**src/rtl/exc_vector_ctrl.sv**
```systemverilog
// Exception-entry sequencer: saves EPC, fetches the vector byte and
// loads the PC with the handler address; otherwise passes addr_sel through.
module exc_vector_ctrl #(
    parameter int unsigned MEM_LAT = 2
) (
    input  logic        clk,
    input  logic        reset,
    input  logic        exc_opcode,
    input  logic        exc_ovfl,
    input  logic        exc_div0,
    input  logic [2:0]  ctrl_addr_sel,
    input  logic [31:0] mem_rdata,
    output logic [2:0]  addr_sel,
    output logic        epc_write,
    output logic        pc_write,
    output logic [31:0] handler_addr,
    output logic [1:0]  cause,
    output logic        busy
);

    typedef enum logic [2:0] {
        IDLE,
        SAVE,
        READ,
        LOAD,
        DONE
    } state_t;

    state_t      state_q, state_d;
    logic [1:0]  cause_q, cause_d;
    logic [3:0]  cnt_q, cnt_d;
    logic [7:0]  hbyte_q, hbyte_d;

    logic        unused_rdata;
    assign unused_rdata = ^mem_rdata[31:8];

    always_comb begin
        state_d   = state_q;
        cause_d   = cause_q;
        cnt_d     = cnt_q;
        hbyte_d   = hbyte_q;
        epc_write = 1'b0;
        pc_write  = 1'b0;
        busy      = 1'b1;
        case (state_q)
            IDLE: begin
                busy = 1'b0;
                if (exc_opcode) begin
                    cause_d = 2'd1;
                    state_d = SAVE;
                end else if (exc_ovfl) begin
                    cause_d = 2'd2;
                    state_d = SAVE;
                end else if (exc_div0) begin
                    cause_d = 2'd3;
                    state_d = SAVE;
                end
            end
            SAVE: begin
                epc_write = 1'b1;
                cnt_d     = MEM_LAT[3:0];
                state_d   = READ;
            end
            READ: begin
                cnt_d = cnt_q - 4'd1;
                // Data is valid on the last cycle of the read window.
                if (cnt_q == 4'd1) begin
                    hbyte_d = mem_rdata[7:0];
                    state_d = LOAD;
                end
            end
            LOAD: begin
                pc_write = 1'b1;
                state_d  = DONE;
            end
            DONE: begin
                cause_d = 2'd0;
                state_d = IDLE;
            end
            default: begin
                cause_d = 2'd0;
                state_d = IDLE;
            end
        endcase
    end

    // Vectors 100/101/110 map causes 1/2/3.
    always_comb begin
        if (state_q == IDLE) begin
            addr_sel = ctrl_addr_sel;
        end else begin
            addr_sel = 3'd3 + {1'b0, cause_q};
        end
    end

    assign handler_addr = {24'd0, hbyte_q};
    assign cause        = cause_q;

    always_ff @(posedge clk) begin
        if (reset) begin
            state_q <= IDLE;
            cause_q <= 2'd0;
            cnt_q   <= 4'd0;
            hbyte_q <= 8'd0;
        end else begin
            state_q <= state_d;
            cause_q <= cause_d;
            cnt_q   <= cnt_d;
            hbyte_q <= hbyte_d;
        end
    end

endmodule
```
**config.mk**
```make
export PLATFORM = asap7
export DESIGN_NAME = exc_vector_ctrl
export DESIGN_NICKNAME = d
export VERILOG_FILES = /design/src/rtl/exc_vector_ctrl.sv
export SDC_FILE = /design/constraint.sdc
export NUM_CORES = 1
export LEC_CHECK = 0
export ABC_CLOCK_PERIOD_IN_PS = 350
export BUFFER_PORTS_ARGS = -buffer_cell BUFx2_ASAP7_75t_R
export CAP_MARGIN = 20
export CORE_UTILIZATION = 47
export CORNER = BC
export CTS_BUF_LIST = BUFx2_ASAP7_75t_R
export DETAILED_ROUTE_END_ITERATION = 16
export HOLD_SLACK_MARGIN = 12.0
export PLACE_DENSITY = 0.87
export SYNTH_ARGS = -nofsm -noshare
export SYNTH_HDL_FRONTEND = slang
export SYNTH_SLANG_ARGS = --single-unit
```
**constraint.sdc**
```tcl
# times in ps, capacitances in fF
create_clock -name clk -period 350 [get_ports clk]
set_clock_uncertainty 10 [all_clocks]
set_input_delay 35 -clock clk [delete_from_list [all_inputs] [get_ports clk]]
set_output_delay 35 -clock clk [all_outputs]
set_load 0.5 [all_outputs]
```
==> results of run 1 <==
==> per-stage QoR <==
| stage | hold WS, ps | setup WS [ps] | area [um2] | util [%] | power, uW |
|---|---|---|---|---|---|
| after floorplan | 36.1 | 178 | 15.4 | - | 142 |
| after global placement | 44.2 | 159 | 16.3 | 55.0 | 147 |
| after detailed placement | 45.4 | 157 | 16.3 | 55.0 | 149 |
| after CTS | 14.6 | 129 | 17.3 | 58.1 | 186 |
| after global routing | 15.0 | 123 | 17.3 | 58.1 | 192 |
| final | 14.9 | 130 | 17.3 | 58.1 | 186 |
==> sequential cells by signal, summed over array words and instances, names as in the netlist <==
signal and flops:
hbyte_q 8, cause 2, cnt_q 4, state_q 3
==> metal layers <==
metal	global-route usage [%]	vias up
M2	9.47	531
M6	0	0
M5	4.92	0
M3	11.4	82
M1	-	430
M7	0	-
M4	2.52	37
==> cell usage after synthesis, drive strengths merged, types with 2 or more instances <==
cell / n / area (um2)
AND5: 2 / 0.233
AND2: 4 / 0.350
DFFHQN: 17 / 4.96
BUF: 30 / 2.52
OA211: 9 / 1.05
OA21: 2 / 0.204
INV: 19 / 0.846
NAND2: 12 / 1.05
AO21: 6 / 0.525
AND3: 6 / 0.525
XNOR2: 3 / 0.481
NOR2: 7 / 0.612
==> final cells by class <==
type | instances | area [um2]
inverter | 19 | 0.846
timing repair buffer | 40 | 2.92
tie | 24 | 1.05
tap | 40 | 1.17
fill | 177 | 12.5
sequential | 17 | 4.96
multi-input combinational | 59 | 6.07
clock buffer | 4 | 0.292
==> power by group <==
part	switching (uW)	internal [uW]
Combinational	24.5	33.6
Sequential	8.25	82.0
Clock	22.6	15.3
==> worst min-delay path by stage <==
stage | startpoint | endpoint | slack (ps)
floorplan | mem_rdata[0] | hbyte_q[0] | 36
global placement | reset | cnt_q[3] | 44
detailed placement | reset | cnt_q[3] | 45
CTS | exc_opcode | cause[1] | 15
global route | exc_opcode | cause[1] | 15
finish | exc_opcode | cause[1] | 15
==> logic make-up (layout without fill, tap and decap cells) <==
kind of cell / after synthesis / in the layout
flip-flops: 17 / 17
other: 1 / 24
AND/OR/NAND/NOR: 35 / 35
AO/OA/AOI/OAI: 21 / 21
XOR/XNOR: 3 / 3
buffers and inverters: 49 / 63
==> worst min-delay path: stages <==
cell,delay [ps]
BUFx2,12
AOI211x1,11
OA21x2,12
==> layout by cell type, fill, tap and decap left out, types with 2 or more instances in the layout <==
cell,n
AND5x1,2
BUFx2,44
NOR2x1,7
AND2x2,4
AND3x1,6
XNOR2x2,3
DFFHQNx1,17
NAND2x1,12
OA21x2,2
OA211x2,9
TIELOx1,24
AO21x1,6
INVx1,18
==> flow_summary.json, run 1 <==
{
  "fp.dieH_um": 7.54,
  "finalSetupViolCount": 0,
  "async_flop_share_pct": 0,
  "worst-path-buf-inv": 1,
  "critPathRequiredTime_ps": 305,
  "fin_crit_sh_pct": 63.0,
  "die_x_um": 7.54,
  "io_pins": 80,
  "via_count": 1080,
  "synthCells": 126,
  "p_per_area_nw_per_um2": 10800,
  "slowest_delay_ps": 50,
  "rsz0062_at_grt": "no",
  "grt_max_degree": 17,
  "place.port_buffers": 31,
  "ant_nets": 0,
  "clk_pin_slew_ps": 21,
  "clkSinkCount": 17,
  "synth_comb_area_leader": "buffers and inverters",
  "synth-xor-area-share_pct": 3.33,
  "drt-m2-wl_um": 76,
  "final_cells": 203,
  "end_kind": "output port",
  "rr_worst_depth": 3,
  "hold_violations": 0,
  "antennaDiodeCount": 0,
  "path_delay_family": "simple AND/OR/NAND/NOR gates",
  "cts_tree": "built",
  "holdPathStages": 3,
  "grt_overflow_total": 0,
  "place_inst": 190,
  "track_usage_pct": 5.72,
  "yosysUniqueCellTypes": 24,
  "min_path_type": "input pin to flip-flop",
  "grt_pass1_vias": 1139,
  "cp.depth": 5,
  "wl_m3_um": 121,
  "crit_path_max_fanout": 6,
  "avgSynthCellArea_um2": 0.115,
  "ys_warn_count": 1,
  "cts-root-buf": "BUFx2",
  "slowest_stage": "DFFHQNx1",
  "outcome": "complete, no violations",
  "dr_wl_m4_um": 33,
  "gp_congestion": 0.476,
  "synth_compound_area_share_pct": 16.2,
  "tns_ps": 0,
  "worstMarginPinSlew_ps": 93.8,
  "synth-simple-area-share_pct": 22.5,
  "synth_area_um2": 14.4,
  "endpoint": "addr_sel[2]",
  "maxCapViolations": 0,
  "synth_flop_cell": "DFFHQNx1",
  "cp-startpoint": "state_q[2]",
  "place.detailed.hpwl_um": 210,
  "area_delta_synth_final_pct": 19.8,
  "highest_layer": "M5",
  "cts_buffers": 3,
  "dieArea_um2": 56.9,
  "num-nets-final": 204,
  "peakVddDrop_mv": 5.39,
  "dr.pass1.iters": 2,
  "drive_above_1_share_pct": 39.9,
  "core_um2": 29.7,
  "avgViaCountPerCell": 5.32,
  "drc_errors": 0,
  "worstPathCellList": "AND2x2 -> NAND2x1 -> AND3x1 -> NOR2x1 -> BUFx2",
  "cts_resized": 0,
  "relSlewSlack_pct": 70.7,
  "slew_viol_final": 0,
  "cts-hold-fix-buffers": 9,
  "start_kind": "flip-flop",
  "postCtsSetupBuffers": 0,
  "htreeDepth": 1,
  "drt_wl_total_um": 262,
  "regToRegEndpoint": "hbyte_q[7]",
  "ys_seq_area_share_pct": 34.3,
  "core.rowCount": 20,
  "crit-reg2reg-launch": "state_q[1]",
  "cellLeakagePower_uw": 0.00951,
  "clock_latency_ps": 32,
  "wl_per_cell_um": 1.29,
  "r2r_slack_ps": 157,
  "start_util_pct": 48.5,
  "fmax_mhz": 4540,
  "path_class": "flip-flop to output port",
  "fin_crit_ps": 220,
  "synth-seq-cells": 17,
  "synth_adder_area_share_pct": 0,
  "clk_path_buf_depth": 2,
  "grt_pass1_wl_um": 430,
  "drt_iter0_drc": 27,
  "crit_arrival_ps": 175
}
No activity file was read; power rests on OpenSTA's default activity.
==> inputs of run 2 (changes only) <==
- ABC_CLOCK_PERIOD_IN_PS: 350 -> 221
- CORE_UTILIZATION: 47 -> 44
- PLACE_DENSITY: 0.87 -> 0.82
- clock period: 350 -> 221 ps (I/O delays scaled with it)
==> run 2 against run 1 <==
Against the previous run:
- core utilization increased by 1.2 points
- combinational power increased by 65%
- critical path type unchanged
- cell count increased by 5.9%
==> flow_summary.json, run 2 (synthesis gave the netlist of run 1 again) <==
{
  "outcome": "complete, no violations",
  "grt_pass1_wl_um": 425,
  "cellLeakagePower_uw": 0.0101,
  "die_x_um": 7.73,
  "clkPwrFrac_pct": 19.4,
  "start_util_pct": 47.1,
  "clk_pin_slew_ps": 21,
  "fp.dieH_um": 7.73,
  "cts_tree": "built",
  "grt_max_degree": 17,
  "num-nets-final": 216,
  "hold_violations": 0,
  "p_int_uw": 206,
  "peakVddDrop_mv": 9.66,
  "via_count": 1100,
  "relSlewSlack_pct": 81.8,
  "htreeDepth": 1,
  "clk_path_buf_depth": 2,
  "drc_errors": 0,
  "drt_iter0_drc": 31,
  "power.switching_fraction_pct": 30.2,
  "cts-root-buf": "BUFx2",
  "cts_resized": 0,
  "io_pins": 80,
  "reg_top3": "hbyte_q: 8 flops, cnt_q: 4 flops, state_q: 3 flops",
  "clkSinkCount": 17,
  "fmax_mhz": 4840,
  "layout_common_cells": "BUFx2 (54), TIELOx1 (24), INVx1 (18), DFFHQNx1 (17), NAND2x1 (12)",
  "slowest_stage": "DFFHQNx1",
  "clock_latency_ps": 33,
  "largest-register": "hbyte_q",
  "path_delay_family": "simple AND/OR/NAND/NOR gates",
  "area_delta_synth_final_pct": 25.9,
  "critPathRequiredTime_ps": 189,
  "dieArea_um2": 59.7,
  "worstPathCellList": "AND2x2 -> NAND2x1 -> AND3x1 -> NOR2x1 -> BUFx2",
  "wl_per_cell_um": 1.25,
  "gp_congestion": 0.468,
  "post-route-cell-area_um2": 18.2,
  "switching_power_uw": 89.4,
  "core.rowCount": 20,
  "grt_pass1_vias": 1119,
  "place_ws_ps": 49.7,
  "drive_above_1_share_pct": 44.0,
  "place.detailed.hpwl_um": 203,
  "worst-path-buf-inv": 1,
  "worstMarginPinSlew_ps": 58.4,
  "combPwrFrac_pct": 32.4,
  "p_per_area_nw_per_um2": 16300,
  "cts_buffers": 3,
  "ant_nets": 0,
  "track_usage_pct": 5.53,
  "crit_arrival_ps": 175,
  "min_path_type": "input pin to flip-flop",
  "largest_reg_flops": 8,
  "end_kind": "output port",
  "start_kind": "flip-flop",
  "avgViaCountPerCell": 5.12,
  "crit_path_max_fanout": 6,
  "maxCapViolations": 0,
  "finalWorstSetupSlack_ps": 14.4,
  "drt_wl_total_um": 269,
  "slew_viol_final": 0,
  "place.port_buffers": 31,
  "power_frac_seq_pct": 48.2,
  "r2r_slack_ps": 49,
  "core_um2": 30.6,
  "antennaDiodeCount": 0,
  "final_common_cell": "BUFx2",
  "fin_crit_sh_pct": 93.5,
  "postCtsSetupBuffers": 0,
  "grt_overflow_total": 0,
  "placed_area_um2": 16.4,
  "finalSetupViolCount": 0,
  "fin_crit_ps": 207,
  "dr.pass1.iters": 2,
  "rsz0062_at_grt": "no",
  "path_class": "flip-flop to output port",
  "slowest_delay_ps": 49,
  "tns_ps": 0
}
run 2: path summary, 6_finish.rpt:
check,to,cells past startpoint,startpoint
setup / recovery,addr_sel[2],5,state_q[2]
hold / removal,cause[1],4,reset
setup reg to reg,hbyte_q[6],5,cnt_q[2]
hold reg to reg,cause[1],2,cause[1]
run 2: power by group through the flow:
stage	combinational [uW]	sequential, uW	clock [uW]
after floorplan	80.1	144	0
after global placement	86.6	147	0
after detailed placement	87.8	147	0
after CTS	95.7	142	58.2
after global routing	101	143	61.1
final	95.8	142	57.4
run 2: routing by layer:
metal  wire, um  up-vias  track usage, %
M7            0        -               0
M6            0        0               0
M5           31        0            4.43
M4           34       35            2.80
M3          119       89            10.8
M2           84      522            9.37
M1            -      454               -
run 2: layout make-up:
class | instances | area, um2
clock inverter | 1 | 0.0583
tap | 40 | 1.17
tie | 24 | 1.05
clock buffer | 3 | 0.219
sequential | 17 | 4.96
timing repair buffer | 52 | 3.81
inverter | 19 | 0.846
fill | 172 | 12.5
multi-input combinational | 59 | 6.07
run 2: tightest hold or removal path: cells and delay by family:
| family | cells | cell delay [ps] |
|---|---|---|
| AO/OA/AOI/OAI | 2 | 20 |
| buffers and inverters | 2 | 26 |
run 2: per-stage QoR:
step	std cells	utilization (%)	hold slack, ps	power, uW
CTS	215	59.3	12.8	296
finish	215	59.3	12.5	296
global route	215	59.3	12.9	305
floorplan	149	-	23.2	224
global placement	191	53.7	31.4	233
detailed placement	191	53.7	32.0	235
run 2: repair_timing:
action                                 4_1_cts  5_1_grt
endpoints found under the hold margin       14        0
setup endpoints to repair                    0        0
hold buffers                                20        0
==> inputs of run 3 (changes only) <==
- CORE_ASPECT_RATIO: unset -> 1.2
==> run 3 against run 2 <==
Against the previous run:
- core utilization up 0.089 points
- via count up 2.5%
- first-iteration DRC count down 81%
- cell count up 1.9%
- setup slack better by 0.18 ps
- critical path type unchanged
- largest power group unchanged
- highest routed layer unchanged
==> flow_summary.json, run 3 (synthesis gave the netlist of run 1 again) <==
{
  "largest-register": "hbyte_q",
  "p_per_area_nw_per_um2": 16400,
  "grt_max_degree": 17,
  "maxCapViolations": 0,
  "cts_buffers": 3,
  "fin_util_pct": 59.4,
  "gp_congestion": 0.522,
  "grt_pass1_wl_um": 451,
  "grt_overflow_total": 0,
  "finalWorstSetupSlack_ps": 14.6,
  "cts_tree": "built",
  "largest_reg_flops": 8,
  "place_ws_ps": 49.8,
  "fin_crit_sh_pct": 93.4,
  "outcome": "complete, no violations",
  "grt_use_m3_pct": 12.4,
  "drc_errors": 0,
  "htreeDepth": 1,
  "cts-hold-fix-buffers": 20,
  "rsz0062_at_grt": "no",
  "m2_usage_pct": 10.1,
  "placed_area_um2": 16.5,
  "fp.dieH_um": 8.27,
  "tns_ps": 0,
  "start_kind": "flip-flop",
  "crit_arrival_ps": 174,
  "relSlewSlack_pct": 82.0,
  "fill_cells": 177,
  "layout_common_cells": "BUFx2 (55), TIELOx1 (24), INVx1 (18), DFFHQNx1 (17), NAND2x1 (12)",
  "end_kind": "output port",
  "drive_above_1_share_pct": 44.0,
  "regArea_um2": 4.96,
  "post-route-cell-area_um2": 18.3,
  "drt_iter0_drc": 6,
  "reg_top3": "hbyte_q: 8 flops, cnt_q: 4 flops, state_q: 3 flops",
  "area_delta_synth_final_pct": 26.8,
  "start_util_pct": 46.9,
  "num-nets-final": 216,
  "antennaDiodeCount": 0,
  "hold_violations": 0,
  "via_count": 1127,
  "wl_per_cell_um": 1.26,
  "postCtsSetupBuffers": 0,
  "cellLeakagePower_uw": 0.0101,
  "die_x_um": 7.23,
  "io_pins": 80,
  "cts_resized": 0,
  "place.port_buffers": 31,
  "fmax_mhz": 4840,
  "fin_crit_ps": 206,
  "core_um2": 30.8,
  "place.detailed.hpwl_um": 211,
  "cts-root-buf": "BUFx2",
  "critPathRequiredTime_ps": 189,
  "clk_path_buf_depth": 2,
  "final_common_cell": "BUFx2",
  "clock_latency_ps": 32,
  "grt_pass1_vias": 1129,
  "m4_usage_pct": 3.44,
  "min_path_type": "input pin to flip-flop",
  "multiInputGateArea_um2": 6.07,
  "track_usage_pct": 5.77,
  "path_class": "flip-flop to output port",
  "avgViaCountPerCell": 5.15,
  "dieArea_um2": 59.8,
  "slew_viol_final": 0,
  "worstMarginPinSlew_ps": 57.7,
  "top_usage_layer": "M3",
  "clkSinkCount": 17,
  "drt_wl_total_um": 277,
  "crit_path_max_fanout": 6,
  "ant_nets": 0,
  "dr.pass1.iters": 4,
  "clk_pin_slew_ps": 21,
  "peakVddDrop_mv": 8.54,
  "finalSetupViolCount": 0,
  "core.rowCount": 22
}
[run 3: changes by cell type in the layout (fill, tap and decap cells not counted)]
| cell | previous run | this run |
|---|---|---|
| BUFx2 | 54 | 55 |
| INVx2 | 2 | 1 |
[run 3: area by class of cell]
type / instances / share of cell area (%)
inverters: 19 / 4.62
multi-input cells: 59 / 33.1
tie cells: 24 / 5.74
well taps: 44 / 7.01
clock buffers: 4 / 1.59
repair buffers: 52 / 20.8
flip-flops and latches: 17 / 27.1
[run 3: through the flow]
stage,cells,total power [uW],hold WS (ps)
after floorplan,149,224,23.2
after global placement,195,233,31.7
after detailed placement,195,235,31.7
after CTS,219,300,13.1
after global routing,219,308,13.3
final,219,299,12.9
[run 3: worst paths after layout]
kind | startpoint | to | slack (ps) | cells past startpoint
min | reset | cause[1] | 13 | 4
max reg2reg | state_q[1] | hbyte_q[5] | 50 | 4
min reg2reg | cause[1] | cause[1] | 46 | 2
max | state_q[2] | addr_sel[2] | 15 | 5
[run 3: metal layers]
metal  wire (um)  vias to the layer above
M6             0                        0
M1             -                      454
M5            18                        0
M3           132                       71
M7             0                        -
M4            34                       29
M2            91                      573
[run 3: worst max-delay path, stage by stage (launching register included)]
cell and delay (ps):
DFFHQNx1 49, AND2x2 27, NAND2x1 21, AND3x1 22, NOR2x1 7, BUFx2 14
[run 3: where the power goes]
part / total, uW / switching [uW] / internal (uW)
combinational: 96.2 / 39.3 / 56.9
sequential: 143 / 12.7 / 130
clock: 60.5 / 36.3 / 24.2
total: 299 / 88.3 / 211
